`config.mk`:
```
export PLATFORM = asap7
export DESIGN_NAME = pwm
export DESIGN_NICKNAME = d
export VERILOG_FILES = /design/src/rtl/pwm_pkg.sv /design/src/rtl/pwm_edge_sync.sv /design/src/rtl/pwm.sv
export SDC_FILE = /design/constraint.sdc
export NUM_CORES = 1
export LEC_CHECK = 0
export BUFFER_PORTS_ARGS = -buffer_cell BUFx3_ASAP7_75t_R
export CORE_MARGIN = 1.2
export CORE_UTILIZATION = 40
export CORNER = BC
export CTS_CLUSTER_SIZE = 24
export DETAILED_ROUTE_END_ITERATION = 10
export PLACE_DENSITY = 0.65
export REMOVE_ABC_BUFFERS = 1
export SLEW_MARGIN = 20
export SYNTH_ARGS = -nofsm -noshare
export SYNTH_HDL_FRONTEND = slang
export SYNTH_SLANG_ARGS = --single-unit
```
`constraint.sdc`:
```
# times in ps, capacitances in fF
create_clock -name clk -period 288 [get_ports clk]
set_input_delay 57.6 -clock clk [delete_from_list [all_inputs] [get_ports clk]]
set_output_delay 57.6 -clock clk [all_outputs]
set_load 0.5 [all_outputs]
```
`src/rtl/pwm_pkg.sv`:
```
// Shared defaults and width helpers for the push-button controlled PWM.
package pwm_pkg;

  localparam int STEPS_DEFAULT       = 10;
  localparam int DUTY_INIT_DEFAULT   = 5;
  localparam int SYNC_STAGES_DEFAULT = 2;

  // Period counter spans 0..steps-1; keep at least one bit for the degenerate case.
  function automatic int cnt_width(input int steps);
    return (steps > 1) ? $clog2(steps) : 1;
  endfunction

  // Duty spans 0..steps inclusive, so one extra code is needed.
  function automatic int duty_width(input int steps);
    return $clog2(steps + 1);
  endfunction

endpackage

```
`src/rtl/pwm_edge_sync.sv`:
```
// Synchronizes an asynchronous level and emits a one-cycle registered pulse per rising edge.
module pwm_edge_sync
  import pwm_pkg::*;
#(
  parameter int SYNC_STAGES = SYNC_STAGES_DEFAULT
) (
  input  logic clk,
  input  logic rst,
  input  logic din,
  output logic pulse
);

  logic [SYNC_STAGES-1:0] sync_q;
  logic                   prev_q;

  // NOTE: sequential state uses non-blocking assignments so every flop samples pre-edge values.
  always_ff @(posedge clk or posedge rst) begin
    if (rst) begin
      sync_q <= '0;
      prev_q <= 1'b0;
      pulse  <= 1'b0;
    end else begin
      sync_q[0] <= din;
      for (int i = 1; i < SYNC_STAGES; i++) begin
        sync_q[i] <= sync_q[i-1];
      end
      prev_q <= sync_q[SYNC_STAGES-1];
      pulse  <= sync_q[SYNC_STAGES-1] & ~prev_q;
    end
  end

endmodule

```
`src/rtl/pwm.sv`:
```
// Fixed-period PWM whose duty moves in 1/STEPS increments on inc/dec rising edges.
module pwm
  import pwm_pkg::*;
#(
  parameter int STEPS       = STEPS_DEFAULT,
  parameter int DUTY_INIT   = DUTY_INIT_DEFAULT,
  parameter int SYNC_STAGES = SYNC_STAGES_DEFAULT
) (
  input  logic clk,
  input  logic rst,
  input  logic inc,
  input  logic dec,
  output logic PWM_out
);

  localparam int CW = cnt_width(STEPS);
  localparam int DW = duty_width(STEPS);

  localparam logic [CW-1:0] CNT_LAST  = CW'(STEPS - 1);
  localparam logic [DW-1:0] DUTY_MAX  = DW'(STEPS);
  localparam logic [DW-1:0] DUTY_RST  = DW'(DUTY_INIT);
  localparam logic [DW-1:0] DUTY_STEP = DW'(1);

  logic          inc_pulse;
  logic          dec_pulse;
  logic [CW-1:0] cnt;
  logic [DW-1:0] duty_req;
  logic [DW-1:0] duty_req_nxt;
  logic [DW-1:0] duty_act;

  pwm_edge_sync #(.SYNC_STAGES(SYNC_STAGES)) u_inc_sync (
    .clk   (clk),
    .rst   (rst),
    .din   (inc),
    .pulse (inc_pulse)
  );

  pwm_edge_sync #(.SYNC_STAGES(SYNC_STAGES)) u_dec_sync (
    .clk   (clk),
    .rst   (rst),
    .din   (dec),
    .pulse (dec_pulse)
  );

  // NOTE: default assignment first so no path leaves duty_req_nxt unassigned (no latch).
  always_comb begin
    duty_req_nxt = duty_req;
    if (inc_pulse && !dec_pulse && (duty_req != DUTY_MAX)) begin
      duty_req_nxt = duty_req + DUTY_STEP;
    end else if (dec_pulse && !inc_pulse && (duty_req != '0)) begin
      duty_req_nxt = duty_req - DUTY_STEP;
    end
  end

  always_ff @(posedge clk or posedge rst) begin
    if (rst) begin
      cnt      <= '0;
      duty_req <= DUTY_RST;
      duty_act <= DUTY_RST;
      PWM_out  <= 1'b0;
    end else begin
      duty_req <= duty_req_nxt;
      // Shadow copy only at the wrap so a period never mixes two duty values.
      if (cnt == CNT_LAST) begin
        cnt      <= '0;
        duty_act <= duty_req;
      end else begin
        cnt <= cnt + CW'(1);
      end
      PWM_out <= (DW'(cnt) < duty_act);
    end
  end

endmodule

```
==> flow_summary.toml, run 1 <==
[cells_and_area]
most-common-layout-cells = "21 x DFFASRHQNx1, 21 x TIEHIx1, 19 x INVx1"
num-nets-final = 123
syn_to_final_growth_pct = 16.6
antenna-diode-count = 0
drive_gt1_share_pct = 23.1
fill_cells = 181

[setup_path]
critPathMaxFanout = 6
arrival_ps = 226
critical_path_required_ps = 313
worstSetupStartpointType = "flop"
path_class = "flop to flop"
end_kind = "flop"

[yosys]
async_reset_ff_share_pct = 100
ys_ff_latch = 21
synth_cells = 93
seq_area_frac_synth_pct = 54.3
ys_warn_count = 1
yosys_most_used_dff = "DFFASRHQNx1"
synth.cell_area_um2 = 14.7
synth_cell_types = 28
syn_avg_cell_area_um2 = 0.158

[floorplanning]
fp.coreArea_um2 = 34.0
initial_core_util_pct = 43.2
die_y_um = 8.46
boundaryPins = 5
fp.dieArea_um2 = 71.5
rows = 21
dieWidth_um = 8.46

[drt]
wl_m4_um = 12
dr_wl_m3_um = 103
viasPerCell = 5.16
routedWlPerCell_um = 1.21
totalWireLength_um = 193
drtIter0Drc = 11
wl_m2_um = 74
vias = 820
drc = 0
drt_first_pass_iters = 3
ant_nets = 0

[flow_run]
max-cap-violations = 0

[clocking]
numCtsBuffers = 3
ctsResizeCount = 0
clkTransAtPathRegs_ps = 28
clock_latency_ps = 36
holdBufCountCts = 0
postCtsSetupRepairBufs = 0
root_buffer = "BUFx2"
cts_tree = "built"
cts.sink_count = 21
clock_path_buffers = 2
cts_max_level = 1

[timing]
setup_violations = 0
relSlewSlack_pct = 58.1
finalMaxSlewViolations = 0
finalCritPeriodShare_pct = 69.8
tightestPinTransition_ps = 134
finClkSkew_ps = 3.59
hold_viol_final = 0
post-route-min-period_ps = 201
max_clock_freq_ghz = 4.98
setup_tns_ps = 0
hold_slack_ps = 17.4
rsz0062_at_grt = "no"

[outcome]
status = "finished clean"

[pwr]
power.density_nw_per_um2 = 18400
ir_drop_mv = 4.74
leakage_nw = 7.85

[hold_path]
holdCritPathClass = "primary input to flop"

[global_routing]
grt_pass1_vias = 781
grt_pass1_wl_um = 327
grtUsageTotal_pct = 3.68
overflow = 0
grt_max_degree = 22

[place]
port_buffers = 4
post-dp-hpwl_um = 146
gp_congestion = 0.473
synth_stat cells (all sizes together), types with 3 or more instances:
cell	n	area, um^2
DFFASRHQN	21	7.96
NAND2	5	0.437
AND3	6	0.525
AND2	5	0.496
INV	19	0.831
AO21	3	0.262
BUF	4	0.467
OR4	4	0.408
OA21	7	0.714
worst max-delay path, cell delays in order (launching register included):
cell and delay (ps):
DFFASRHQNx1 63, AND2x4 24, AO211x2 22, FAx1 21, INVx1 9, OR4x1 26, OA21x2 15, XOR2x1 8
flip-flops by register name, indices dropped and copies added, names as in the netlist:
register	flops
PWM_out	1
cnt	4
duty_act	4
duty_req	4
u_dec_sync.prev_q	1
u_dec_sync.pulse	1
u_dec_sync.sync_q	2
u_inc_sync.prev_q	1
u_inc_sync.pulse	1
u_inc_sync.sync_q	2
cell type report:
type	count	area, um^2	share of cell area [%]
repair buffers	4	0.350	2.05
inverters	19	0.831	4.86
well taps	42	1.22	7.16
flip-flops and latches	21	7.96	46.5
clock buffers	4	0.452	2.64
tie cells	21	0.919	5.37
multi-input cells	48	5.37	31.4
kinds of logic after synthesis:
group,count (synthesis),synth area share [%]
buf+inv,23,8.85
compound gates,17,13.9
other cells,1,0.298
fa+ha+maj,1,1.39
xor+xnor,4,4.57
simple gates,26,16.7
flops,21,54.3
per-layer routing:
| layer | vias up | part of all wire [%] | GRT usage [%] |
|---|---|---|---|
| M7 | - | 0 | 0 |
| M6 | 0 | 0 | 0 |
| M5 | 0 | 1.0 | 1.12 |
| M4 | 5 | 6.2 | 1.49 |
| M3 | 24 | 53 | 7.66 |
| M2 | 474 | 38 | 7.73 |
| M1 | 317 | - | - |
per-stage QoR:
stage | utilization [%] | cell area, um^2 | total power [W] | cells | worst slack, ps
after detailed placement | 49.0 | 16.7 | 0.000245 | 155 | 90.5
after floorplan | - | 15.1 | 0.000233 | 109 | 97.9
after CTS | 50.3 | 17.1 | 0.000316 | 159 | 87.8
after global placement | 49.0 | 16.7 | 0.000243 | 155 | 96.1
after global routing | 50.3 | 17.1 | 0.000325 | 159 | 82.9
final | 50.3 | 17.1 | 0.000314 | 159 | 87.1
report_power, final:
part / total (W) / internal, W / leakage (nW) / switching, W
combinational: 0.0000958 / 0.0000500 / 5.05 / 0.0000458
clock: 0.0000722 / 0.0000377 / 0.359 / 0.0000345
sequential: 0.000146 / 0.000120 / 2.44 / 0.0000261
path summary, 6_finish.rpt:
kind	cells past startpoint	from	endpoint	slack, ps
min in group asynchronous	2	rst	u_dec_sync.sync_q[0]$_DFF_PP0_	50
setup reg to reg	7	duty_req[0]$_DFFE_PP1P_	duty_req[2]$_DFFE_PP1P_	87
hold / removal	1	dec	u_dec_sync.sync_q[0]$_DFF_PP0_	17
hold reg to reg	1	u_inc_sync.sync_q[0]$_DFF_PP0_	u_inc_sync.sync_q[1]$_DFF_PP0_	32
setup / recovery	7	duty_req[0]$_DFFE_PP1P_	duty_req[2]$_DFFE_PP1P_	87
max in group asynchronous	2	rst	duty_act[2]$_DFFE_PP1P_	187
Power figures use the tool's default switching activity.
==> inputs of run 2 (changes only) <==
--- a/config.mk
+++ b/config.mk
@@ -5,6 +5,7 @@
 export SDC_FILE = /design/constraint.sdc
 export NUM_CORES = 1
 export LEC_CHECK = 0
+export ABC_AREA = 1
 export BUFFER_PORTS_ARGS = -buffer_cell BUFx3_ASAP7_75t_R
 export CORE_MARGIN = 1.2
 export CORE_UTILIZATION = 40
==> constraint.sdc (replaced) <==
# times in ps, capacitances in fF
create_clock -name clk -period 210 [get_ports clk]
set_input_delay 42 -clock clk [delete_from_list [all_inputs] [get_ports clk]]
set_output_delay 42 -clock clk [all_outputs]
set_load 0.5 [all_outputs]
==> run 2 against run 1 <==
  * Non-clock buffer count increased by 3
  * Clock skew shrank 0.78 ps
  * Combinational power rose by 96%
  * First-iteration DRC count up 36%
  * Critical endpoint is now duty_req[1]$_DFFE_PP0P_
==> flow_summary.toml, run 2 <==
[timing]
finalCritPeriodShare_pct = 86.6
tightestPinTransition_ps = 88.4
post-route-min-period_ps = 182
relSlewSlack_pct = 72.4
hold_viol_final = 0
rsz0062_at_grt = "no"
setup_tns_ps = 0
finClkSkew_ps = 2.82
max_clock_freq_ghz = 5.50
hold_slack_ps = 13.8
worst_slack_ps = 28.0
finalMaxSlewViolations = 0
setup_violations = 0

[floorplanning]
rows = 21
boundaryPins = 5
die_y_um = 8.41
initial_core_util_pct = 42.9
fp.dieArea_um2 = 70.7
dieWidth_um = 8.41
fp.coreArea_um2 = 33.7

[yosys]
synth_top_area_cell = "DFFASRHQNx1"
ys_ff_latch = 21
syn_avg_cell_area_um2 = 0.157
synth_common_cells = "21 x DFFASRHQNx1, 17 x INVx1, 9 x NOR2x1, 8 x AO21x1, 4 x AND2x2"
synth_area_leaders = "DFFASRHQNx1 55%, NOR2x1 5.5%, INVx1 5.2%, AO21x1 4.8%, XOR2x2 3.3%"
async_reset_ff_share_pct = 100
synth_cell_types = 26
yosys_most_used_dff = "DFFASRHQNx1"
seq_area_frac_synth_pct = 55.2
ys_warn_count = 1
synth_cells = 92
synthMostInstantiatedCell = "DFFASRHQNx1"
synth.cell_area_um2 = 14.4
synth_top_area_share_pct = 55.2

[cells_and_area]
reg_top3 = "cnt: 4 flops, duty_act: 4 flops, duty_req: 4 flops"
most-common-layout-cells = "21 x DFFASRHQNx1, 21 x TIEHIx1, 17 x INVx1"
final_core_util_pct = 51.9
instances_no_fill = 164
num-nets-final = 128
syn_to_final_growth_pct = 21.2
drive_gt1_share_pct = 25.4
antenna-diode-count = 0

[hold_path]
worstHoldStart = "inc"
whs_path_depth = 2
holdCritPathClass = "primary input to flop"
min_to = "u_inc_sync.sync_q[0]$_DFF_PP0_"

[drt]
vias = 794
dr_wl_m3_um = 94
drt_first_pass_iters = 3
routedWlPerCell_um = 1.16
totalWireLength_um = 191
drtIter0Drc = 15
ant_nets = 0
wl_m4_um = 10
viasPerCell = 4.84
drc = 0
wl_m2_um = 80

[global_routing]
grt_pass1_vias = 804
overflow = 0
grt_max_degree = 14
grtUsageTotal_pct = 3.92
grt_pass1_wl_um = 340

[setup_path]
critical-path-top-delay-family = "flip-flops"
worstSetupStartpointType = "flop"
worst_path_max_delay_cell = "DFFASRHQNx1"
path_class = "flop to flop"
r2r_start = "duty_req[3]$_DFFE_PP0P_"
reg2reg_depth = 6
end_kind = "flop"
r2r_setup_slack_ps = 28
critical_path_buf_inv_count = 1
arrival_ps = 207
critical_path_required_ps = 235
path_cells = "NOR2x2 > AOI21x1 > INVx4 > FAx1 > NOR2x1 > AO21x1"
crit_path_max_incr_delay_ps = 60
critPathMaxFanout = 4
worstReg2RegEnd = "duty_req[1]$_DFFE_PP0P_"

[pwr]
power.density_nw_per_um2 = 29000
leakage_nw = 7.62
ir_drop_mv = 4.95

[clocking]
root_buffer = "BUFx2"
numCtsBuffers = 3
ctsResizeCount = 0
cts_tree = "built"
cts_max_level = 1
clkTransAtPathRegs_ps = 26
cts.sink_count = 21
clock_path_buffers = 2
clock_latency_ps = 35

[place]
post-dp-hpwl_um = 149
post-place-ws_ps = 30.4
gp_congestion = 0.473
port_buffers = 4
place_inst = 158

[outcome]
status = "finished clean"

[flow_run]
max-cap-violations = 0
run 2: changes by cell type after synthesis, sizes merged, moves of 2 or more:
cell	change
OA22	+2
OR4	-4
OA21	-4
AND3	-4
XNOR2	-2
OR3	-2
NOR2	+8
AO21	+5
BUF	-3
XOR2	+2
run 2: kinds of logic (layout without fill, tap and decap cells):
kind of cell             count (synthesis)  in the layout  share of synthesized area (%)
XOR/XNOR                                 4              4                           4.55
adder cells (fa/ha/maj)                  2              2                           2.32
AND/OR/NAND/NOR                         23             23                           15.3
AO/OA/AOI/OAI                           20             20                           15.3
flip-flops                              21             21                           55.2
buffers and inverters                   21             31                           7.17
other                                    1             21                          0.303
run 2: how the worst max path moves through the flow:
| stage | from | to | cells past startpoint |
|---|---|---|---|
| after floorplan | duty_req[3]$_DFFE_PP0P_ | duty_req[1]$_DFFE_PP0P_ | 6 |
| after global placement | duty_req[3]$_DFFE_PP0P_ | duty_req[1]$_DFFE_PP0P_ | 6 |
| after detailed placement | duty_req[3]$_DFFE_PP0P_ | duty_req[1]$_DFFE_PP0P_ | 6 |
| after CTS | duty_req[3]$_DFFE_PP0P_ | duty_req[1]$_DFFE_PP0P_ | 6 |
| after global routing | duty_req[3]$_DFFE_PP0P_ | duty_req[1]$_DFFE_PP0P_ | 6 |
| final | duty_req[3]$_DFFE_PP0P_ | duty_req[1]$_DFFE_PP0P_ | 6 |
run 2: final cells by class:
cell class,count,area (um^2)
fillers,171,16.2
flip-flops and latches,21,7.96
multi-input cells,49,5.39
well taps,42,1.22
inverters,20,0.962
tie cells,21,0.919
repair buffers,7,0.583
clock buffers,4,0.452
run 2: routing by layer:
metal	track usage, %	vias up	part of all wire, %
M2	8.14	452	42
M5	2.05	0	3.1
M3	7.76	20	49
M1	-	317	-
M6	0	0	0
M7	0	-	0
M4	1.31	5	5.2
run 2: through the flow:
| stage | cell area, um^2 | total power, W |
|---|---|---|
| finish | 17.5 | 0.000507 |
| global route | 17.5 | 0.000529 |
| CTS | 17.4 | 0.000511 |
| detailed placement | 16.9 | 0.000413 |
| global placement | 16.9 | 0.000410 |
| floorplan | 15.2 | 0.000390 |
run 2: where the power goes:
group,internal (W),switching (W)
Combinational,0.0000944,0.0000940
Clock,0.0000516,0.0000461
Sequential,0.000182,0.0000384
Total,0.000328,0.000178
run 2: repair_timing:
action	4_1_cts	5_1_grt
setup buffers	0	0
hold buffers	0	2
endpoints found under the hold margin	0	2
==> inputs of run 3 (changes only) <==
--- a/config.mk
+++ b/config.mk
@@ -17,4 +17,6 @@
 export SLEW_MARGIN = 20
 export SYNTH_ARGS = -nofsm -noshare
 export SYNTH_HDL_FRONTEND = slang
+export SYNTH_HIERARCHICAL = 1
+export SYNTH_MINIMUM_KEEP_SIZE = 0
 export SYNTH_SLANG_ARGS = --single-unit
==> run 3 against run 2 <==
  * Design area increased by 1.2%
  * Combinational power about the same
  * Synthesized cell count up 8.7%
  * Clock skew up 0.24 ps
  * Non-clock buffer count decreased by 3
  * Final cell count increased by 3.0%
  * Clock power about the same
  * Die area is 2.3% higher
  * Critical path type unchanged
==> flow_summary.toml, run 3 <==
[yosys]
ys_ff_latch = 21
yosys_most_used_dff = "DFFASRHQNx1"
synthMostInstantiatedCell = "DFFASRHQNx1"
synth_cell_types = 26
synth_common_cells = "21 x DFFASRHQNx1, 19 x INVx1, 10 x NOR2x1, 8 x AO21x1, 5 x INVx2"
synth_cells = 100
syn_avg_cell_area_um2 = 0.149
ys_warn_count = 34
synth.cell_area_um2 = 14.9
synth_top_area_share_pct = 53.4
synth_area_leaders = "DFFASRHQNx1 53%, NOR2x1 5.9%, INVx1 5.6%, AO21x1 4.7%, XOR2x2 3.2%"
synth_top_area_cell = "DFFASRHQNx1"
async_reset_ff_share_pct = 100
seq_area_frac_synth_pct = 53.4

[setup_path]
critical_path_required_ps = 232
r2r_setup_slack_ps = 27
path_class = "flop to flop"
critPathMaxFanout = 4
end_kind = "flop"
worstSetupStartpointType = "flop"
arrival_ps = 205
reg2reg_depth = 6

[drt]
totalWireLength_um = 181
drc = 0
drt_first_pass_iters = 2
wl_m4_um = 12
routedWlPerCell_um = 1.07
vias = 794
viasPerCell = 4.70
drtIter0Drc = 15
wl_m2_um = 71
dr_wl_m3_um = 93
ant_nets = 0

[global_routing]
overflow = 0
grt_pass1_wl_um = 335
grtUsageTotal_pct = 3.72
grt_max_degree = 14
grt_pass1_vias = 787

[floorplanning]
initial_core_util_pct = 41.5
boundaryPins = 5
fp.dieArea_um2 = 72.3
dieWidth_um = 8.50
die_y_um = 8.50
fp.coreArea_um2 = 35.9
rows = 22

[place]
port_buffers = 4
post-place-ws_ps = 31.7
post-dp-hpwl_um = 144
gp_congestion = 0.474

[clocking]
postCtsSetupRepairBufs = 0
numCtsBuffers = 3
clock_path_buffers = 2
root_buffer = "BUFx2"
cts_tree = "built"
clock_latency_ps = 35
cts.sink_count = 21
ctsResizeCount = 0
clkTransAtPathRegs_ps = 27
cts_max_level = 1
holdBufCountCts = 0

[flow_run]
max-cap-violations = 0

[pwr]
leakage_nw = 7.60
ir_drop_mv = 8.14
power.density_nw_per_um2 = 28400

[hold_path]
holdCritPathClass = "primary input to flop"
whs_path_depth = 1

[timing]
hold_viol_final = 0
relSlewSlack_pct = 72.2
worst_slack_ps = 26.9
post-route-min-period_ps = 183
finalCritPeriodShare_pct = 87.2
rsz0062_at_grt = "no"
finalMaxSlewViolations = 0
max_clock_freq_ghz = 5.46
finClkSkew_ps = 3.06
tightestPinTransition_ps = 88.9
setup_violations = 0
setup_tns_ps = 0

[cells_and_area]
reg_top3 = "cnt: 4 flops, duty_act: 4 flops, duty_req: 4 flops"
syn_to_final_growth_pct = 18.8
most-common-layout-cells = "21 x DFFASRHQNx1, 21 x TIEHIx1, 19 x INVx1"
num-nets-final = 131
fill_cells = 191
antenna-diode-count = 0
drive_gt1_share_pct = 24.8

[outcome]
status = "finished clean"
==> run 3: layout make-up <==
| class | count | area (um^2) | share of cell area [%] |
|---|---|---|---|
| well taps | 44 | 1.28 | 7.25 |
| tie cells | 21 | 0.919 | 5.19 |
| clock buffers | 4 | 0.452 | 2.55 |
| multi-input cells | 49 | 5.45 | 30.8 |
| inverters | 26 | 1.28 | 7.25 |
| repair buffers | 4 | 0.350 | 1.98 |
| flip-flops and latches | 21 | 7.96 | 45.0 |
==> run 3: path summary, 6_finish.rpt <==
kind,startpoint,end
worst max-delay path,duty_req[3]$_DFFE_PP0P_,duty_req[1]$_DFFE_PP0P_
worst min-delay path,inc,u_inc_sync/sync_q[0]$_DFF_PP0_
worst max register to register,duty_req[3]$_DFFE_PP0P_,duty_req[1]$_DFFE_PP0P_
worst min register to register,u_dec_sync/sync_q[0]$_DFF_PP0_,u_dec_sync/sync_q[1]$_DFF_PP0_
max in group asynchronous,rst,duty_act[2]$_DFFE_PP1P_
min in group asynchronous,rst,u_inc_sync/prev_q$_DFF_PP0_
==> run 3: layer usage <==
layer	global-route usage [%]	share of wire (%)	vias to the layer above
M7	0	0	-
M6	0	0	0
M5	1.11	1.7	0
M4	1.66	6.6	5
M3	7.40	51	27
M2	7.99	39	439
M1	-	-	323
==> run 3: cells by family (layout without fill, tap and decap cells) <==
| logic type | Yosys count | count (layout) | share of synthesized area (%) |
|---|---|---|---|
| adder cells (fa/ha/maj) | 2 | 2 | 2.25 |
| XOR/XNOR | 4 | 4 | 4.40 |
| other | 3 | 21 | 0.881 |
| flip-flops | 21 | 21 | 53.4 |
| buffers and inverters | 27 | 34 | 9.10 |
| AND/OR/NAND/NOR | 23 | 23 | 15.2 |
| AO/OA/AOI/OAI | 20 | 20 | 14.8 |
==> run 3: per-stage QoR <==
stage | utilization (%) | instances | hold slack (ps) | instance area (um^2) | power (W)
after floorplan | - | 117 | 30.8 | 15.6 | 0.000388
after global placement | 48.0 | 165 | 31.1 | 17.2 | 0.000409
after detailed placement | 48.0 | 165 | 31.7 | 17.2 | 0.000410
after CTS | 49.3 | 169 | 1.83 | 17.7 | 0.000507
after global routing | 49.3 | 169 | 0.286 | 17.7 | 0.000524
final | 49.3 | 169 | 2.13 | 17.7 | 0.000503
==> run 3: worst max-delay path, cell delays in order, from the launching register on <==
cell         delay (ps)
DFFASRHQNx1          57
NOR2x1               18
AOI21x1              24
INVx4                10
FAx1                 38
NOR2x1               11
AO21x1               12
==> run 3: where the power goes <==
| part | internal (W) | switching [W] | total [W] |
|---|---|---|---|
| Sequential | 0.000182 | 0.0000360 | 0.000218 |
| Clock | 0.0000516 | 0.0000459 | 0.0000976 |
| Combinational | 0.0000929 | 0.0000945 | 0.000187 |
